## src/rtl/ula_arbiter.sv

```systemverilog
// Round-robin front end for the shared registered ALU: accepts one command from
// either of two requesters, holds the ALU inputs for ALU_LAT edges, and returns a tagged response.
module ula_arbiter #(
    parameter int WIDTH   = 32,
    parameter int ALU_LAT = 1
) (
    input  logic             clk,
    input  logic             rst_n,
    input  logic             req0_valid,
    output logic             req0_ready,
    input  logic [1:0]       req0_op,
    input  logic [WIDTH-1:0] req0_a,
    input  logic [WIDTH-1:0] req0_b,
    input  logic             req1_valid,
    output logic             req1_ready,
    input  logic [1:0]       req1_op,
    input  logic [WIDTH-1:0] req1_a,
    input  logic [WIDTH-1:0] req1_b,
    output logic [1:0]       alu_op,
    output logic [WIDTH-1:0] alu_a,
    output logic [WIDTH-1:0] alu_b,
    input  logic [WIDTH-1:0] alu_result,
    input  logic             alu_v,
    input  logic             alu_c,
    input  logic             alu_n,
    input  logic             alu_z,
    output logic             rsp_valid,
    input  logic             rsp_ready,
    output logic             rsp_id,
    output logic [WIDTH-1:0] rsp_result,
    output logic [3:0]       rsp_flags,
    output logic             busy
);

    // Handshakes: a transfer happens on a rising edge where valid and ready are both high;
    // valid must not depend on ready, and the producer holds its payload until the transfer.

    typedef enum logic [1:0] {IDLE = 2'd0, EXEC = 2'd1, RESP = 2'd2} state_t;

    localparam int CW = (ALU_LAT < 1) ? 1 : $clog2(ALU_LAT + 1);

    state_t        state;
    state_t        state_nx;
    logic [CW-1:0] cnt;
    logic          last_grant;
    logic          grant;
    logic          grant_vld;
    logic          accept;
    logic          capture;
    logic          rsp_done;

    // Round-robin: on contention the requester that did not win last time goes next.
    always_comb begin
        grant     = 1'b0;
        grant_vld = 1'b0;
        if (req0_valid && req1_valid) begin
            grant     = ~last_grant;
            grant_vld = 1'b1;
        end else if (req0_valid) begin
            grant     = 1'b0;
            grant_vld = 1'b1;
        end else if (req1_valid) begin
            grant     = 1'b1;
            grant_vld = 1'b1;
        end
    end

    assign accept   = (state == IDLE) && grant_vld;
    assign capture  = (state == EXEC) && (cnt == '0);
    assign rsp_done = (state == RESP) && rsp_ready;

    always_ff @(posedge clk or negedge rst_n) begin
        if (!rst_n) state <= IDLE;
        else        state <= state_nx;
    end

    always_comb begin
        state_nx = state;
        case (state)
            IDLE:    if (accept)   state_nx = EXEC;
            EXEC:    if (capture)  state_nx = RESP;
            RESP:    if (rsp_done) state_nx = IDLE;
            default: state_nx = IDLE;
        endcase
    end

    always_comb begin
        req0_ready = 1'b0;
        req1_ready = 1'b0;
        busy       = (state != IDLE);
        if (state == IDLE && grant_vld) begin
            req0_ready = ~grant;
            req1_ready = grant;
        end
    end

    // ALU operands change only on an accept edge, so the ALU sees them stable through capture.
    always_ff @(posedge clk or negedge rst_n) begin
        if (!rst_n) begin
            alu_op     <= '0;
            alu_a      <= '0;
            alu_b      <= '0;
            rsp_id     <= 1'b0;
            last_grant <= 1'b1;
            cnt        <= '0;
            rsp_valid  <= 1'b0;
            rsp_result <= '0;
            rsp_flags  <= '0;
        end else begin
            if (accept) begin
                alu_op     <= grant ? req1_op : req0_op;
                alu_a      <= grant ? req1_a  : req0_a;
                alu_b      <= grant ? req1_b  : req0_b;
                rsp_id     <= grant;
                last_grant <= grant;
                cnt        <= CW'(ALU_LAT);
            end
            if (state == EXEC && cnt != '0) begin
                cnt <= cnt - 1'b1;
            end
            if (capture) begin
                rsp_result <= alu_result;
                rsp_flags  <= {alu_v, alu_c, alu_n, alu_z};
                rsp_valid  <= 1'b1;
            end
            if (rsp_done) begin
                rsp_valid <= 1'b0;
            end
        end
    end

endmodule
```

## config.mk

```make
export PLATFORM = asap7
export DESIGN_NAME = ula_arbiter
export DESIGN_NICKNAME = d
export VERILOG_FILES = /design/src/rtl/ula_arbiter.sv
export SDC_FILE = /design/constraint.sdc
export NUM_CORES = 1
export LEC_CHECK = 0
export ABC_AREA = 0
export ABC_CLOCK_PERIOD_IN_PS = 332
export CORE_ASPECT_RATIO = 0.6
export CORE_MARGIN = 0.5
export CORE_UTILIZATION = 30
export CORNER = TC
export DETAILED_ROUTE_END_ITERATION = 10
export DONT_BUFFER_PORTS = 1
export MAX_ROUTING_LAYER = M5
export PLACE_DENSITY = 0.5
export SLEW_MARGIN = 10
export SYNTH_ARGS = -nofsm -noshare
export SYNTH_HDL_FRONTEND = slang
export SYNTH_SLANG_ARGS = --single-unit
```

## constraint.sdc

```tcl
# times in ps, capacitances in fF
create_clock -name clk -period 332 [get_ports clk]
set_input_delay 16.6 -clock clk [delete_from_list [all_inputs] [get_ports clk]]
set_output_delay 16.6 -clock clk [all_outputs]
set_load 1 [all_outputs]
```

## asap7_excerpts/config.mk

```make
# Excerpt of asap7/config.mk
# A value set with ?= is a default, which the design's own settings replace.
export DONT_USE_CELLS          = *x1p*_ASAP7* *xp*_ASAP7*
export DONT_USE_CELLS          += SDF* ICG*
export IO_PLACER_H             ?= M4
export IO_PLACER_V             ?= M5
export PLACE_DENSITY ?= 0.60
export MIN_ROUTING_LAYER       ?= M2
export MIN_CLK_ROUTING_LAYER   ?= M4
export MAX_ROUTING_LAYER       ?= M7
```

## asap7_excerpts/tech.lef

```lef
# Excerpt of asap7/lef/asap7_tech_1x_201209.lef
LAYER M1
  TYPE ROUTING ;
  DIRECTION VERTICAL ;
  PITCH 0.036 ;
  WIDTH 0.018 ;
END M1
LAYER M2
  TYPE ROUTING ;
  DIRECTION HORIZONTAL ;
  WIDTH 0.018 ;
  PITCH 0.045 0.036 ;
END M2
LAYER M3
  TYPE ROUTING ;
  DIRECTION VERTICAL ;
  PITCH 0.036 ;
  WIDTH 0.018 ;
END M3
LAYER M4
  TYPE ROUTING ;
  DIRECTION HORIZONTAL ;
  PITCH 0.048 ;
  WIDTH 0.024 ;
END M4
LAYER M5
  TYPE ROUTING ;
  DIRECTION VERTICAL ;
  PITCH 0.048 ;
  WIDTH 0.024 ;
END M5
LAYER M6
  TYPE ROUTING ;
  DIRECTION HORIZONTAL ;
  PITCH 0.064 ;
  WIDTH 0.032 ;
END M6
LAYER M7
  TYPE ROUTING ;
  DIRECTION VERTICAL ;
  PITCH 0.064 ;
  WIDTH 0.032 ;
  TYPE ROUTING ;
  DIRECTION VERTICAL ;
END M7
# Excerpt of asap7/lef/asap7sc7p5t_28_R_1x_220121a.lef
SITE asap7sc7p5t
  CLASS CORE ;
  SIZE 0.054 BY 0.270 ;
END asap7sc7p5t
```

## asap7_excerpts/setRC.tcl

```tcl
# Excerpt of asap7/setRC.tcl
# Resistance in kohm and capacitance in fF, per um of wire. Final timing uses extracted values instead.
set_layer_rc -layer M2 -resistance 4.62311E-02 -capacitance 1.84542E-01
set_layer_rc -layer M3 -resistance 3.63251E-02 -capacitance 1.53955E-01
set_layer_rc -layer M4 -resistance 2.03083E-02 -capacitance 1.89434E-01
set_layer_rc -layer M5 -resistance 1.93005E-02 -capacitance 1.71593E-01
set_layer_rc -layer M6 -resistance 1.18619E-02 -capacitance 1.76146E-01
set_layer_rc -layer M7 -resistance 1.25311E-02 -capacitance 1.47030E-01
set_wire_rc -signal -resistance 3.23151E-02 -capacitance 1.73323E-01
set_wire_rc -clock -resistance 5.13971E-02 -capacitance 1.44549E-01
```

## asap7_excerpts/cells.lib

```liberty
/* Excerpt of the cell library that the flow read, with its values unchanged. It holds, for a
   selection of cell families, the type with the most instances after synthesis (run 1). Some cells
   of the worst setup path after layout (run 1) are included. Delay tables are given for some arcs
   of that path, cut to the rows and columns near its slews and loads. Of an arc's conditions, only
   those that set its delay on the path are kept. Further tables are examples, with their first few
   index points only. All files have the units and conditions of the first. Everything else is left
   out. */
/* asap7/lib/NLDM/asap7sc7p5t_AO_RVT_TT_nldm_211120.lib.gz */
library (asap7sc7p5t_AO_RVT_TT_nldm_211120) {
  delay_model : table_lookup;
  capacitive_load_unit (1,ff);
  leakage_power_unit : "1pW";
  time_unit : "1ps";
  voltage_unit : "1V";
  nom_temperature : 25;
  nom_voltage : 0.7;
  operating_conditions (PVT_0P7V_25C) {
    process : 1;
    temperature : 25;
    voltage : 0.7;
  }
  lu_table_template (delay_template_7x7_x1) {
    variable_1 : input_net_transition;
    variable_2 : total_output_net_capacitance;
  }
  cell (AO221x2_ASAP7_75t_R) {
    area : 0.16038;
    pin (Y) {
      direction : output;
      function : "(A1 * A2) + (B1 * B2) + (C)";
      timing () {
        related_pin : "C";
        timing_sense : positive_unate;
        timing_type : combinational;
        when : "(A1 * !A2 * B1 * !B2)";
        cell_fall (delay_template_7x7_x1) {
          index_1 ("5, 10");
          index_2 ("1.44, 2.88");
          values ( \
            "35.9169, 40.0922", \
            "37.1842, 41.3602" \
          );
        }
      }
    }
    pin (A1) {
      direction : input;
      capacitance : 0.47135;
      rise_capacitance : 0.464397;
      fall_capacitance : 0.47135;
    }
    pin (A2) {
      direction : input;
      capacitance : 0.437134;
      rise_capacitance : 0.435145;
      fall_capacitance : 0.437134;
    }
    pin (B1) {
      direction : input;
      capacitance : 0.517559;
      rise_capacitance : 0.51737;
      fall_capacitance : 0.517559;
    }
    pin (B2) {
      direction : input;
      capacitance : 0.484716;
      rise_capacitance : 0.484716;
      fall_capacitance : 0.479205;
    }
    pin (C) {
      direction : input;
      capacitance : 0.481283;
      rise_capacitance : 0.474707;
      fall_capacitance : 0.481283;
    }
  }
}
/* asap7/lib/NLDM/asap7sc7p5t_INVBUF_RVT_TT_nldm_220122.lib.gz */
library (asap7sc7p5t_INVBUF_RVT_TT_nldm_211120) {
  cell (INVx1_ASAP7_75t_R) {
    area : 0.04374;
    leakage_power () {
      value : 51.1588;
    }
    pin (Y) {
      direction : output;
      function : "!A";
    }
    pin (A) {
      direction : input;
      capacitance : 0.619928;
      rise_capacitance : 0.619928;
      fall_capacitance : 0.619647;
    }
  }
}
/* asap7/lib/NLDM/asap7sc7p5t_OA_RVT_TT_nldm_211120.lib.gz */
library (asap7sc7p5t_OA_RVT_TT_nldm_211120) {
  lu_table_template (delay_template_7x7_x1) {
    variable_1 : input_net_transition;
    variable_2 : total_output_net_capacitance;
  }
  cell (OAI21x1_ASAP7_75t_R) {
    area : 0.11664;
    pin (Y) {
      direction : output;
      function : "(!A1 * !A2) + (!B)";
      timing () {
        related_pin : "B";
        timing_sense : negative_unate;
        timing_type : combinational;
        when : "(!A1 * A2)";
        cell_fall (delay_template_7x7_x1) {
          index_1 ("10, 20");
          index_2 ("5.76, 11.52, 23.04");
          values ( \
            "24.424, 40.7615, 73.4679", \
            "27.5656, 44.0847, 76.5652" \
          );
        }
      }
    }
    pin (A1) {
      direction : input;
      capacitance : 1.1124;
      rise_capacitance : 1.1124;
      fall_capacitance : 1.09705;
    }
    pin (A2) {
      direction : input;
      capacitance : 0.952497;
      rise_capacitance : 0.952497;
      fall_capacitance : 0.952422;
    }
    pin (B) {
      direction : input;
      capacitance : 1.25069;
      rise_capacitance : 1.24855;
      fall_capacitance : 1.25069;
    }
  }
}
/* asap7/lib/NLDM/asap7sc7p5t_SEQ_RVT_TT_nldm_220123.lib */
library (asap7sc7p5t_SEQ_RVT_TT_nldm_220123) {
  lu_table_template (delay_template_7x7) {
    variable_1 : input_net_transition;
    variable_2 : total_output_net_capacitance;
  }
  power_lut_template (passive_power_template_7x1) {
    variable_1 : input_transition_time;
  }
  cell (DFFASRHQNx1_ASAP7_75t_R) {
    area : 0.37908;
    leakage_power () {
      value : 288.555;
    }
    pin (QN) {
      direction : output;
      function : "IQN";
      timing () {
        related_pin : "CLK";
        timing_sense : non_unate;
        timing_type : rising_edge;
        cell_rise (delay_template_7x7) {
          index_1 ("20, 40, 80");
          index_2 ("1.44, 2.88, 5.76");
          values ( \
            "61.5683, 70.0939, 84.197", \
            "67.1315, 75.668, 89.7751", \
            "75.034, 83.5705, 97.6775" \
          );
        }
      }
    }
    pin (CLK) {
      direction : input;
      capacitance : 0.462899;
      rise_capacitance : 0.462899;
      fall_capacitance : 0.461096;
      internal_power () {
        when : "(!D * !RESETN * !SETN * !QN)";
        rise_power (passive_power_template_7x1) {
          index_1 ("5, 10");
          values ( \
            "0.267014, 0.264108" \
          );
        }
      }
    }
    pin (D) {
      direction : input;
      capacitance : 0.561679;
      rise_capacitance : 0.561679;
      fall_capacitance : 0.558755;
    }
    pin (RESETN) {
      direction : input;
      capacitance : 0.73979;
      rise_capacitance : 0.73979;
      fall_capacitance : 0.737324;
    }
    pin (SETN) {
      direction : input;
      capacitance : 1.07945;
      rise_capacitance : 1.07724;
      fall_capacitance : 1.07945;
    }
    ff (IQN,IQNN) {
      clear : "!SETN";
      clocked_on : "CLK";
      next_state : "!D";
      preset : "!RESETN";
    }
  }
}
/* asap7/lib/NLDM/asap7sc7p5t_SIMPLE_RVT_TT_nldm_211120.lib.gz */
library (asap7sc7p5t_SIMPLE_RVT_TT_nldm_211120) {
  lu_table_template (delay_template_7x7_x1) {
    variable_1 : input_net_transition;
    variable_2 : total_output_net_capacitance;
  }
  power_lut_template (power_template_7x7_x1) {
    variable_1 : input_transition_time;
    variable_2 : total_output_net_capacitance;
  }
  cell (AND2x2_ASAP7_75t_R) {
    area : 0.08748;
    leakage_power () {
      value : 149.786;
    }
    pin (Y) {
      direction : output;
      function : "(A * B)";
      timing () {
        related_pin : "B";
        timing_sense : positive_unate;
        timing_type : combinational;
        cell_fall (delay_template_7x7_x1) {
          index_1 ("40, 80");
          index_2 ("1.44, 2.88");
          values ( \
            "30.8326, 34.0313", \
            "39.9316, 43.3393" \
          );
        }
      }
      internal_power () {
        related_pin : "B";
        rise_power (power_template_7x7_x1) {
          index_1 ("5, 10");
          index_2 ("1.44, 2.88");
          values ( \
            "0.175097, 0.183024", \
            "0.171715, 0.179555" \
          );
        }
      }
    }
    pin (A) {
      direction : input;
      capacitance : 0.483326;
      rise_capacitance : 0.483326;
      fall_capacitance : 0.470103;
    }
    pin (B) {
      direction : input;
      capacitance : 0.526322;
      rise_capacitance : 0.526025;
      fall_capacitance : 0.526322;
    }
  }
}
```

Word level (Yosys, flattened, before mapping)
Index checks and enable logic that the tools add are counted.

Bits of input ports: 173. Register bits after elaboration: 108. Logic and storage cells: 47.

Bitwise logic cells: 3. Reductions and logical operators: 10. Multiplexer cells: 18. $add $sub $neg: 1. Equality and inequality tests: 5.

Operators with widths (number): 32-bit 2-to-1 mux (2); 1-bit 2-to-1 mux (11); 2-bit 2-to-1 mux (4); 2-bit != test, second input constant (3); 2-bit one-hot mux with 3 select lines (1); 2-bit nonzero test (3); 1-bit logical AND (5); 1-bit NOT (3); 3-bit AND reduction (1); 2-bit by 1-bit equality test with 1-bit output, second input constant (1); 2-bit equality test, second input constant (1); 2-bit logical NOT (1); 1-bit subtractor, second input constant (1).

Depth between registers and ports, before layout
Gate-level depths: netlist (run 1).

Word-level depth: 6. Gate-level depth with buffers: 6. Gate-level depth less buffers: 4.

Worst setup path before layout (run 1)
No wires, ideal clock.

Path kind: flip-flop to flip-flop. Start point: register state[0]. End point: register alu_a[22]. Path buffers: 2. Clock period less this slack: 233.0 ps. Stages on the path, launching flop included: 7. Arrival time: 212.5 ps. Setup slack: 99.0 ps. Setup time: 20.5 ps. Path through: DFFASRHQNx1 > AND2x4 > OA21x2 > BUFx6f > AND2x4 > BUFx6f > AO221x2.

Word-level cells in the longest chain between the ends: 2.

RTL lines: start: declaration (line 42) `state_t state;`; start signal: assignment (line 74) `else state <= state_nx;`; 2-bit logical NOT (line 68) `assign accept = (state == IDLE) && grant_vld;`; 1-bit logical AND (line 68); end signal: assignment (line 112) `alu_a <= grant ? req1_a : req0_a;`; end: declaration (line 20) `output logic [WIDTH-1:0] alu_a,`.

Every way passes these cells. A chain may end at the register's enable or synchronous reset.

Worst setup path after layout (run 1)
Start point: register state[0]. End point: register alu_b[12].

Word-level cells in the longest chain between the ends: 2.

RTL lines: 2-bit logical NOT (line 68); 1-bit logical AND (line 68); end signal: assignment (line 113) `alu_b <= grant ? req1_b : req0_b;`; end: declaration (line 21) `output logic [WIDTH-1:0] alu_b,`.

Every way passes these cells.

Use of the excerpt's cells after synthesis (run 1)
Instances and area: DFFASRHQNx1 (number 108, area of all instances 40.941 um2); INVx1 (number 108, area of all instances 4.724 um2); AND2x2 (number 103, area of all instances 9.010 um2); AO221x2 (number 39, area of all instances 6.255 um2); OAI21x1 (number 3, area of all instances 0.350 um2); other types (16) (number 133, area of all instances 13.545 um2); all cells (number 494, area of all instances 74.825 um2).

Slew, load and delay along the final worst setup path (run 1)
Extracted parasitics: loads include the wires, and delays are computed at the effective capacitance, not at the whole load.

Path kind: flip-flop to flip-flop. Launch clock arrival: 67.1 ps.

Arcs: DFFASRHQNx1 (pins CLK to QN, transitions rise to rise, input wire delay 0.0 ps, input slew 28.7 ps, fanout 3, load capacitance 3.45 fF, arc delay 75.2 ps); AND2x4 (pins B to Y, transitions rise to rise, input wire delay 0.3 ps, input slew 44.9 ps, fanout 4, load capacitance 4.37 fF, arc delay 30.8 ps); OAI21x1 (pins B to Y, transitions rise to fall, input wire delay 0.6 ps, input slew 16.2 ps, fanout 14, load capacitance 10.78 fF, arc delay 39.7 ps); BUFx6f (pins A to Y, transitions fall to fall, input wire delay 0.5 ps, input slew 75.2 ps, fanout 31, load capacitance 21.74 fF, arc delay 41.6 ps); AND2x2 (pins B to Y, transitions fall to fall, input wire delay 11.0 ps, input slew 49.4 ps, fanout 1, load capacitance 0.75 fF, arc delay 31.4 ps); AO221x2 (pins C to Y, transitions fall to fall, input wire delay 0.1 ps, input slew 9.0 ps, fanout 1, load capacitance 0.61 fF, arc delay 34.5 ps); BUFx2 (pins A to Y, transitions fall to fall, input wire delay 0.0 ps, input slew 12.9 ps, fanout 1, load capacitance 0.57 fF, arc delay 19.4 ps); BUFx2 (pins A to Y, transitions fall to fall, input wire delay 0.0 ps, input slew 6.8 ps, fanout 1, load capacitance 0.57 fF, arc delay 17.2 ps); BUFx2 (pins A to Y, transitions fall to fall, input wire delay 0.0 ps, input slew 6.7 ps, fanout 1, load capacitance 0.65 fF, arc delay 17.4 ps).

Arrival time: 386.6 ps. Required time: 397.7 ps. Setup slack: 11.1 ps.

==> out/metrics.csv, run 1 <==
metric;value;unit
fin_setup_tns;0;ps
use_m2;17.8;%
clk_latency;68;ps
antenna_cells;0;
whs;-26.4;ps
hold_class;in2reg;
cts-htree-levels;3;
grt_use_m4;5.06;%
clockBufferDepth;2;
grt.total_usage;10.1;%
utilization;42.5;%
multiInputGateArea;26.3;um^2
switching_share;33.3;%
ys_warn_count;1;
synthFlopType;DFFASRHQNx1;
grt-busiest-layer;M2;
critical_path_arrival;387;ps
yosysTopAreaCell;DFFASRHQNx1;
drv_cap;0;
gp_congestion;0.608;
setup_viol;0;
crit_end;alu_b[12];
cp-start-kind;flip-flop;
pre_cts_ws;49.6;ps
outcome;complete, but fails checks;
dieArea;283;um^2
grt.overflow.total;0;
start_util;30.3;%
peakVddDrop;3560;uV
failed_checks;hold timing;
drtAntennaViolNets;0;
relSlewSlack;60.7;%
slew_violations;0;
powerDensity;20000;nW/um^2
fin_ws;11.1;ps
viasPerCell;6.31;
intPower;1.40;mW
seq_area_frac_synth;54.7;%
numClockSinks;108;
crit_start;state[0];
syn_area;74.8;um^2
clk_pin_slew_worst_paths;29;ps
grt_max_degree;108;
crit_fanout;31;
hold_violations;59;
finalNetCount;1071;
tightest_slew;126;ps
drive_gt1_share;55.9;%
p_comb_share;55.9;%
cts_made_buffers;9;
r2r-start;state[0];
fillCellCount;1195;
fin_crit;321;ps
power_frac_seq;34.6;%
post-route-period-util;96.7;%
dpl.hpwl;1270;um
r2r_end;alu_b[12];
skew;4.67;ps
rrSetupSlack;11;ps
grt_pass1_vias;5322;
cts_tree;built;
end_kind;flip-flop;
yosys-top-cells-area;DFFASRHQNx1 55%, AND2x2 12%, AO221x2 8.4%;
cts_root_buffer;BUFx4;
rsz0062_at_grt;no;
core-area;247;um^2
routedWlPerCell;1.94;um
clock.fmax;3.12;GHz
async_reset_ff_share;100;%
numPortBuffers;0;
path_class;reg2reg;
drc;0;
clkPwrFrac;9.5;%
route.vias.total;6265;
ioPinCount;280;
dr.pass1.iters;4;
cp.required;398;ps
synth_cell_types;21;
chipHeight;13.2;um
netlist_instances;494;
syn_area_per_cell;0.151;um^2
dr.first_iter.drc_count;273;
synth_common_cells;108 x DFFASRHQNx1, 108 x INVx1, 103 x AND2x2;
syn2layout_area_growth;40.0;%
grt_pass1_wl;2750;um
place_area;80.2;um^2
wl;1930;um
m3_usage;12.6;%
synth_seq_cells;108;
die_w;21.4;um
p_switching;0.697;mW
placementRows;45;
postLayoutCellArea;105;um^2
register_area;40.9;um^2
p_leak;72.1;nW
synth_top_area_share;54.7;%
reg2regPathDepth;8;
worst min-delay path by stage:
| stage | startpoint | to | depth (start not counted) |
|---|---|---|---|
| 3_3_place_gp | rst_n | alu_b[3] | 0 |
| 3_5_place_dp | rst_n | alu_b[1] | 0 |
| 4_1_cts | alu_result[28] | rsp_result[28] | 2 |
| 5_1_grt | req1_b[2] | alu_b[2] | 2 |
| 2_1_floorplan | rst_n | last_grant | 0 |
| 6_report | req1_b[31] | alu_b[31] | 2 |
what timing repair did:
action | 4_1_cts | 5_1_grt
setup endpoints to repair | 0 | 0
setup buffers | 0 | 0
hold endpoints to repair | 212 | 88
hold buffers | 138 | 168
critical path, cell delays in order (launching register included):
cell,delay [ps]
DFFASRHQNx1,75
AND2x4,31
OAI21x1,40
BUFx6f,42
AND2x2,31
AO221x2,35
BUFx2,19
BUFx2,17
BUFx2,17
area by class of cell:
class	count	area share, %
tie cells	108	4.51
repair buffers	315	22.7
multi-input cells	246	25.1
flip-flops and latches	108	39.1
clock inverters	5	0.417
clock buffers	11	1.11
inverters	110	4.63
well taps	90	2.50
cells in the final DEF (no fill, tap or decap), types with 2 or more instances in the layout:
master       netlist  routed
AO21x1            64      64
AND2x4             3       3
TIEHIx1            1     108
BUFx4              0       9
AO221x1            3       3
OA21x2             3       3
AO221x2           39      39
DFFASRHQNx1      108     108
OAI21x1            3       3
BUFx8              0       3
BUFx3              3       6
OA22x2            24      24
INVx1            108     108
INVx3              1       4
BUFx6f             5       2
AND2x2           103     103
BUFx2             20     305
registers in the layout (all words and copies together) (netlist names):
name,count
cnt,1
state,2
last_grant,1
rsp_valid,1
alu_a,32
rsp_result,32
rsp_id,1
alu_b,32
alu_op,2
rsp_flags,4
per-layer routing:
metal  vias up  wire, um
M4         175       311
M1        2292         -
M5           0       134
M7           -         0
M2        3227       675
M3         571       805
M6           0         0
power groups by stage:
stage / registers [mW] / logic, mW / clock network [mW]
global route: 0.733 / 1.23 / 0.217
CTS: 0.723 / 0.970 / 0.207
floorplan: 0.729 / 0.731 / 0
detailed placement: 0.736 / 0.798 / 0
global placement: 0.736 / 0.789 / 0
finish: 0.724 / 1.17 / 0.199
kinds of logic after synthesis:
kind of cell / share of synthesized area [%]
buffers and inverters: 10.1
AO/OA/AOI/OAI: 22.1
AND/OR/NAND/NOR: 13.0
flip-flops: 54.7
other: 0.0585
stage by stage:
step / std cells / total power [mW]
floorplan: 601 / 1.46
global placement: 670 / 1.52
detailed placement: 670 / 1.53
CTS: 824 / 1.90
global route: 993 / 2.18
finish: 993 / 2.09
No activity file was read; power rests on OpenSTA's default activity.
==> run 2: changes to the inputs <==
--- a/config.mk
+++ b/config.mk
@@ -11,10 +11,13 @@
 export CORE_MARGIN = 0.5
 export CORE_UTILIZATION = 30
 export CORNER = TC
+export CTS_BUF_LIST = BUFx4_ASAP7_75t_R
 export DETAILED_ROUTE_END_ITERATION = 10
 export DONT_BUFFER_PORTS = 1
+export HOLD_SLACK_MARGIN = 15.0
 export MAX_ROUTING_LAYER = M5
 export PLACE_DENSITY = 0.5
+export REMOVE_ABC_BUFFERS = 1
 export SLEW_MARGIN = 10
 export SYNTH_ARGS = -nofsm -noshare
 export SYNTH_HDL_FRONTEND = slang
==> run 2 against run 1 <==
Effect of this change: the run still ends with hold timing unresolved; worst setup slack improved by 11 ps; count of clock-buffer cells in the layout did not move; critical path type unchanged; sequential cell count did not move.
==> out/metrics.csv, run 2 (synthesis gave the netlist of run 1 again) <==
metric;value;unit
switching_share;33.1;%
failed_checks;hold timing;
clockBufferDepth;2;
outcome;complete, but fails checks;
dpl.hpwl;1180;um
r2r-start;state[1];
intPower;1.38;mW
slew_violations;0;
p_switching;0.684;mW
chipHeight;13.2;um
tightest_slew;268;ps
grt_pass1_vias;5294;
clk_pin_slew_worst_paths;32;ps
postCtsSetupBuffers;0;
antenna_cells;0;
final_cell_mix;300 x BUFx2, 108 x INVx1, 108 x DFFASRHQNx1, 108 x TIEHIx1, 103 x AND2x2;
gp_congestion;0.597;
finalNetCount;1063;
cp-start-kind;flip-flop;
ioPinCount;280;
die_w;21.4;um
dr.first_iter.drc_count;203;
largest_registers;alu_a x32, alu_b x32, rsp_result x32;
power_frac_seq;35.1;%
top_layer_used;M5;
fillCellCount;1160;
fin_setup_tns;0;ps
fin_ws;21.9;ps
dp.cells;667;
clkPwrFrac;9.2;%
place_area;79.9;um^2
wl;1880;um
core-area;247;um^2
ctsHoldBuffers;137;
end_kind;flip-flop;
pre_cts_ws;76.1;ps
relSlewSlack;16.2;%
final_common_cell;BUFx2;
numPortBuffers;0;
wl_m2;654;um
finalPower;2.07;mW
rrSetupSlack;22;ps
hold_violations;56;
clk_latency;69;ps
post-route-period-util;93.4;%
stdcell_count;984;
p_leak;70.4;nW
drv_cap;0;
min_path_cells;2;
cts_tree;built;
m3_length;829;um
dr.pass1.iters;4;
hold_end;alu_b[16];
setup_viol;0;
drive_gt1_share;55.5;%
r2r_end;alu_b[26];
p_comb_share;55.7;%
drc;0;
start_util;30.3;%
dieArea;283;um^2
skew;6.37;ps
syn2layout_area_growth;38.4;%
viasPerCell;6.28;
register_area;40.9;um^2
dr_wl_m4;283;um
placementRows;45;
whs;-26.5;ps
route.vias.total;6176;
grt.total_usage;9.79;%
path_class;reg2reg;
peakVddDrop;5950;uV
drtAntennaViolNets;0;
cp.required;384;ps
hold_class;in2reg;
cts_root_buffer;BUFx4;
cts_made_buffers;9;
reg2regPathDepth;7;
multiInputGateArea;26.3;um^2
fin_crit;310;ps
utilization;42.0;%
holdCritStartpoint;req1_b[16];
powerDensity;19900;nW/um^2
postLayoutCellArea;104;um^2
grt_pass1_wl;2740;um
grt_max_degree;109;
crit_fanout;43;
numClockSinks;108;
cts-htree-levels;3;
grt.overflow.total;0;
routedWlPerCell;1.91;um
rsz0062_at_grt;no;
clock.fmax;3.22;GHz
critical_path_arrival;362;ps
==> run 2: layout make-up <==
type / count / share of cell area [%]
clock buffer: 11 / 1.08
clock inverter: 4 / 0.324
inverter: 110 / 4.69
multi-input combinational: 246 / 25.4
sequential: 108 / 39.5
tap: 90 / 2.53
tie: 108 / 4.56
timing repair buffer: 307 / 21.9
==> run 2: power groups by stage <==
stage	sequential [mW]	clock [mW]	combinational (mW)
2_1_floorplan	0.729	0	0.686
3_3_place_gp	0.736	0	0.774
3_5_place_dp	0.736	0	0.783
4_1_cts	0.723	0.200	0.957
5_1_grt	0.733	0.209	1.21
6_report	0.724	0.191	1.15
==> run 2: worst max-delay path by stage <==
stage | end | slack (ps) | startpoint
after floorplan | state[1] | 10 | state[0]
after global placement | rsp_result[27] | 82 | state[0]
after detailed placement | rsp_result[2] | 76 | state[0]
after CTS | rsp_result[25] | 43 | state[0]
after global routing | alu_b[26] | 17 | state[1]
final | alu_b[26] | 22 | state[1]
==> run 2: per-layer routing <==
layer | up-vias | GRT usage [%]
M7 | - | -
M6 | 0 | -
M5 | 0 | 3.07
M4 | 162 | 4.69
M3 | 532 | 13.0
M2 | 3207 | 16.9
M1 | 2275 | -
==> run 2: worst max-delay path, stage by stage, from the launching register on <==
cell	delay [ps]
DFFASRHQNx1	77
AND2x4	28
OA21x2	25
AND2x4	42
AO221x2	50
BUFx2	18
BUFx2	16
BUFx2	16
==> run 3: changes to the inputs <==
--- a/config.mk
+++ b/config.mk
@@ -5,7 +5,7 @@
 export SDC_FILE = /design/constraint.sdc
 export NUM_CORES = 1
 export LEC_CHECK = 0
-export ABC_AREA = 0
+export ABC_AREA = 1
 export ABC_CLOCK_PERIOD_IN_PS = 332
 export CORE_ASPECT_RATIO = 0.6
 export CORE_MARGIN = 0.5
==> run 3 against run 2 <==
Effect of this change: the run still ends with hold timing unresolved; clock skew is 1.4 ps lower; critical endpoint is now alu_a[1]; critical path depth is 1 higher; largest power group unchanged; non-clock buffer count is 128 higher.
==> out/metrics.csv, run 3 <==
metric;value;unit
skew;5.00;ps
slew_violations;0;
dp.cells;922;
fin_crit;324;ps
clk_latency;71;ps
intPower;1.41;mW
viasPerCell;5.82;
placementRows;50;
peakVddDrop;4070;uV
clockBufferDepth;2;
relSlewSlack;38.1;%
synth_cell_types;20;
dieArea;346;um^2
fin_ws;7.72;ps
setup_viol;0;
r2r-start;last_grant;
final_cell_mix;417 x BUFx2, 195 x INVx1, 110 x NOR2x1, 108 x DFFASRHQNx1, 108 x TIEHIx1;
p_switching;0.956;mW
multiInputGateArea;39.2;um^2
dpl.hpwl;1530;um
crit_chain;OAI21x1, BUFx6f, NOR2x1, BUFx2, OAI21x1, BUFx2, BUFx2, BUFx2;
ioPinCount;280;
failed_checks;hold timing;
numPortBuffers;0;
die_w;23.7;um
hold_end;alu_op[0];
seq_area_frac_synth;44.2;%
drive_gt1_share;39.2;%
numClockSinks;108;
yosys-top-cells-area;DFFASRHQNx1 44%, OAI21x1 12%, NOR2x1 10%;
critical_path_arrival;381;ps
netlist_instances;745;
dr.first_iter.drc_count;91;
syn_area;92.7;um^2
grt_pass1_wl;3410;um
path_common_cell;BUFx2;
whs;-38.2;ps
synth_seq_cells;108;
fillCellCount;1604;
critical_path.top_delay_family;buffers and inverters;
p_comb_share;60.7;%
clkPwrFrac;8.8;%
antenna_cells;0;
critPathBufInv;5;
pre_cts_ws;71.9;ps
routedWlPerCell;1.76;um
switching_share;40.4;%
syn_area_per_cell;0.124;um^2
start_util;30.3;%
outcome;complete, but fails checks;
gp_congestion;0.597;
grt.overflow.total;0;
cpPeakStageDelay;77;ps
clk_pin_slew_worst_paths;32;ps
synthFlopType;DFFASRHQNx1;
post-route-period-util;97.7;%
rrSetupSlack;8;ps
synth_common_cells;195 x INVx1, 110 x NOR2x1, 108 x DFFASRHQNx1;
r2r_end;alu_a[1];
power_frac_seq;30.5;%
dr.pass1.iters;4;
min_path_cells;4;
tightest_slew;198;ps
route.vias.total;7916;
synth_top_area_share;44.2;%
end_kind;flip-flop;
final_common_cell;BUFx2;
yosysTopAreaCell;DFFASRHQNx1;
ys_warn_count;1;
grt_pass1_vias;6694;
cp-start-kind;flip-flop;
holdCritStartpoint;req0_op[0];
p_leak;87.0;nW
register_area;40.9;um^2
async_reset_ff_share;100;%
reg2regPathDepth;8;
hold_class;in2reg;
finalNetCount;1427;
cp.required;389;ps
hold_violations;82;
drtAntennaViolNets;0;
grt.total_usage;10.3;%
clock.fmax;3.08;GHz
path_class;reg2reg;
grt_max_degree;109;
wl;2390;um
drc;0;
worstSetupPathDepth;8;
yosysMostFrequentCell;INVx1;
cts-htree-levels;3;
powerDensity;18100;nW/um^2
largest_registers;alu_a x32, alu_b x32, rsp_result x32;
cts_root_buffer;BUFx4;
stdcell_count;1359;
chipHeight;14.6;um
finalPower;2.37;mW
drv_cap;0;
cts_made_buffers;9;
core-area;305;um^2
syn2layout_area_growth;41.1;%
crit_fanout;46;
cp_slowest_cell;DFFASRHQNx1;
cts_tree;built;
run 3: cell types whose count changed in the layout (fill, tap and decap cells not counted), moves of 24 or more:
| cell | delta |
|---|---|
| AND2x2 | -102 |
| OAI21x1 | +92 |
| AOI21x1 | +41 |
| INVx1 | +87 |
| AO221x2 | -39 |
| NOR2x1 | +110 |
| OA22x2 | -24 |
| AO21x1 | -27 |
| BUFx2 | +117 |
| NAND2x1 | +67 |
| OA21x2 | +33 |
run 3: logic make-up (layout without fill, tap and decap cells):
group           Yosys count  count (layout)  synth area share (%)
flops                   108             108                  44.2
other cells               1             108                0.0472
simple gates            185             185                  17.6
compound gates          210             210                  24.7
buf+inv                 241             648                  13.5
run 3: how the worst max path moves through the flow:
stage | start | slack [ps] | end
2_1_floorplan | last_grant | -299 | req1_ready
3_3_place_gp | state[0] | 73 | alu_op[1]
3_5_place_dp | state[0] | 72 | alu_b[9]
4_1_cts | state[1] | 11 | req1_ready
5_1_grt | state[1] | -0.4 | req1_ready
6_report | last_grant | 8 | alu_a[1]
run 3: metrics by stage:
| step | TNS (ps) | util [%] | cell area (um^2) |
|---|---|---|---|
| CTS | 0 | 37.3 | 114 |
| detailed placement | 0 | 32.1 | 98.0 |
| finish | 0 | 42.8 | 131 |
| global placement | 0 | 32.1 | 98.0 |
| floorplan | -13020 | - | 93.5 |
| global route | -0.397 | 42.8 | 131 |
run 3: worst reg2reg max path: stages (launching register included):
cell and delay, ps:
DFFASRHQNx1 77, OAI21x1 32, BUFx6f 44, NOR2x1 71
BUFx2 26, OAI21x1 11, BUFx2 18, BUFx2 16
BUFx2 16
run 3: power groups by stage:
| stage | clock [mW] | sequential, mW | combinational (mW) |
|---|---|---|---|
| 6_report | 0.209 | 0.721 | 1.44 |
| 2_1_floorplan | 0 | 0.745 | 0.836 |
| 4_1_cts | 0.218 | 0.720 | 1.20 |
| 3_5_place_dp | 0 | 0.735 | 0.974 |
| 3_3_place_gp | 0 | 0.733 | 0.973 |
| 5_1_grt | 0.228 | 0.730 | 1.52 |
run 3: final cells by class:
cell class                      instances  area share (%)
Tie cell                              108            3.61
Clock buffer                            9           0.703
Inverter                              197            6.64
Multi-Input combinational cell        395            30.0
Clock inverter                          7           0.547
Sequential cell                       108            31.3
Tap cell                              100            2.23
Timing Repair Buffer                  435            24.9
run 3: metal layers:
layer | wire length (um) | track usage, % | share of wire, %
M7 | 0 | - | 0
M6 | 0 | - | 0
M5 | 178 | 3.51 | 7.4
M4 | 263 | 4.52 | 11
M3 | 1060 | 13.6 | 45
M2 | 884 | 17.9 | 37
run 3: repair_timing:
action / in CTS / in global routing
endpoints found under the setup margin: 1 / 0
setup buffers: 1 / 0
endpoints found under the hold margin: 215 / 107
hold buffers: 191 / 229
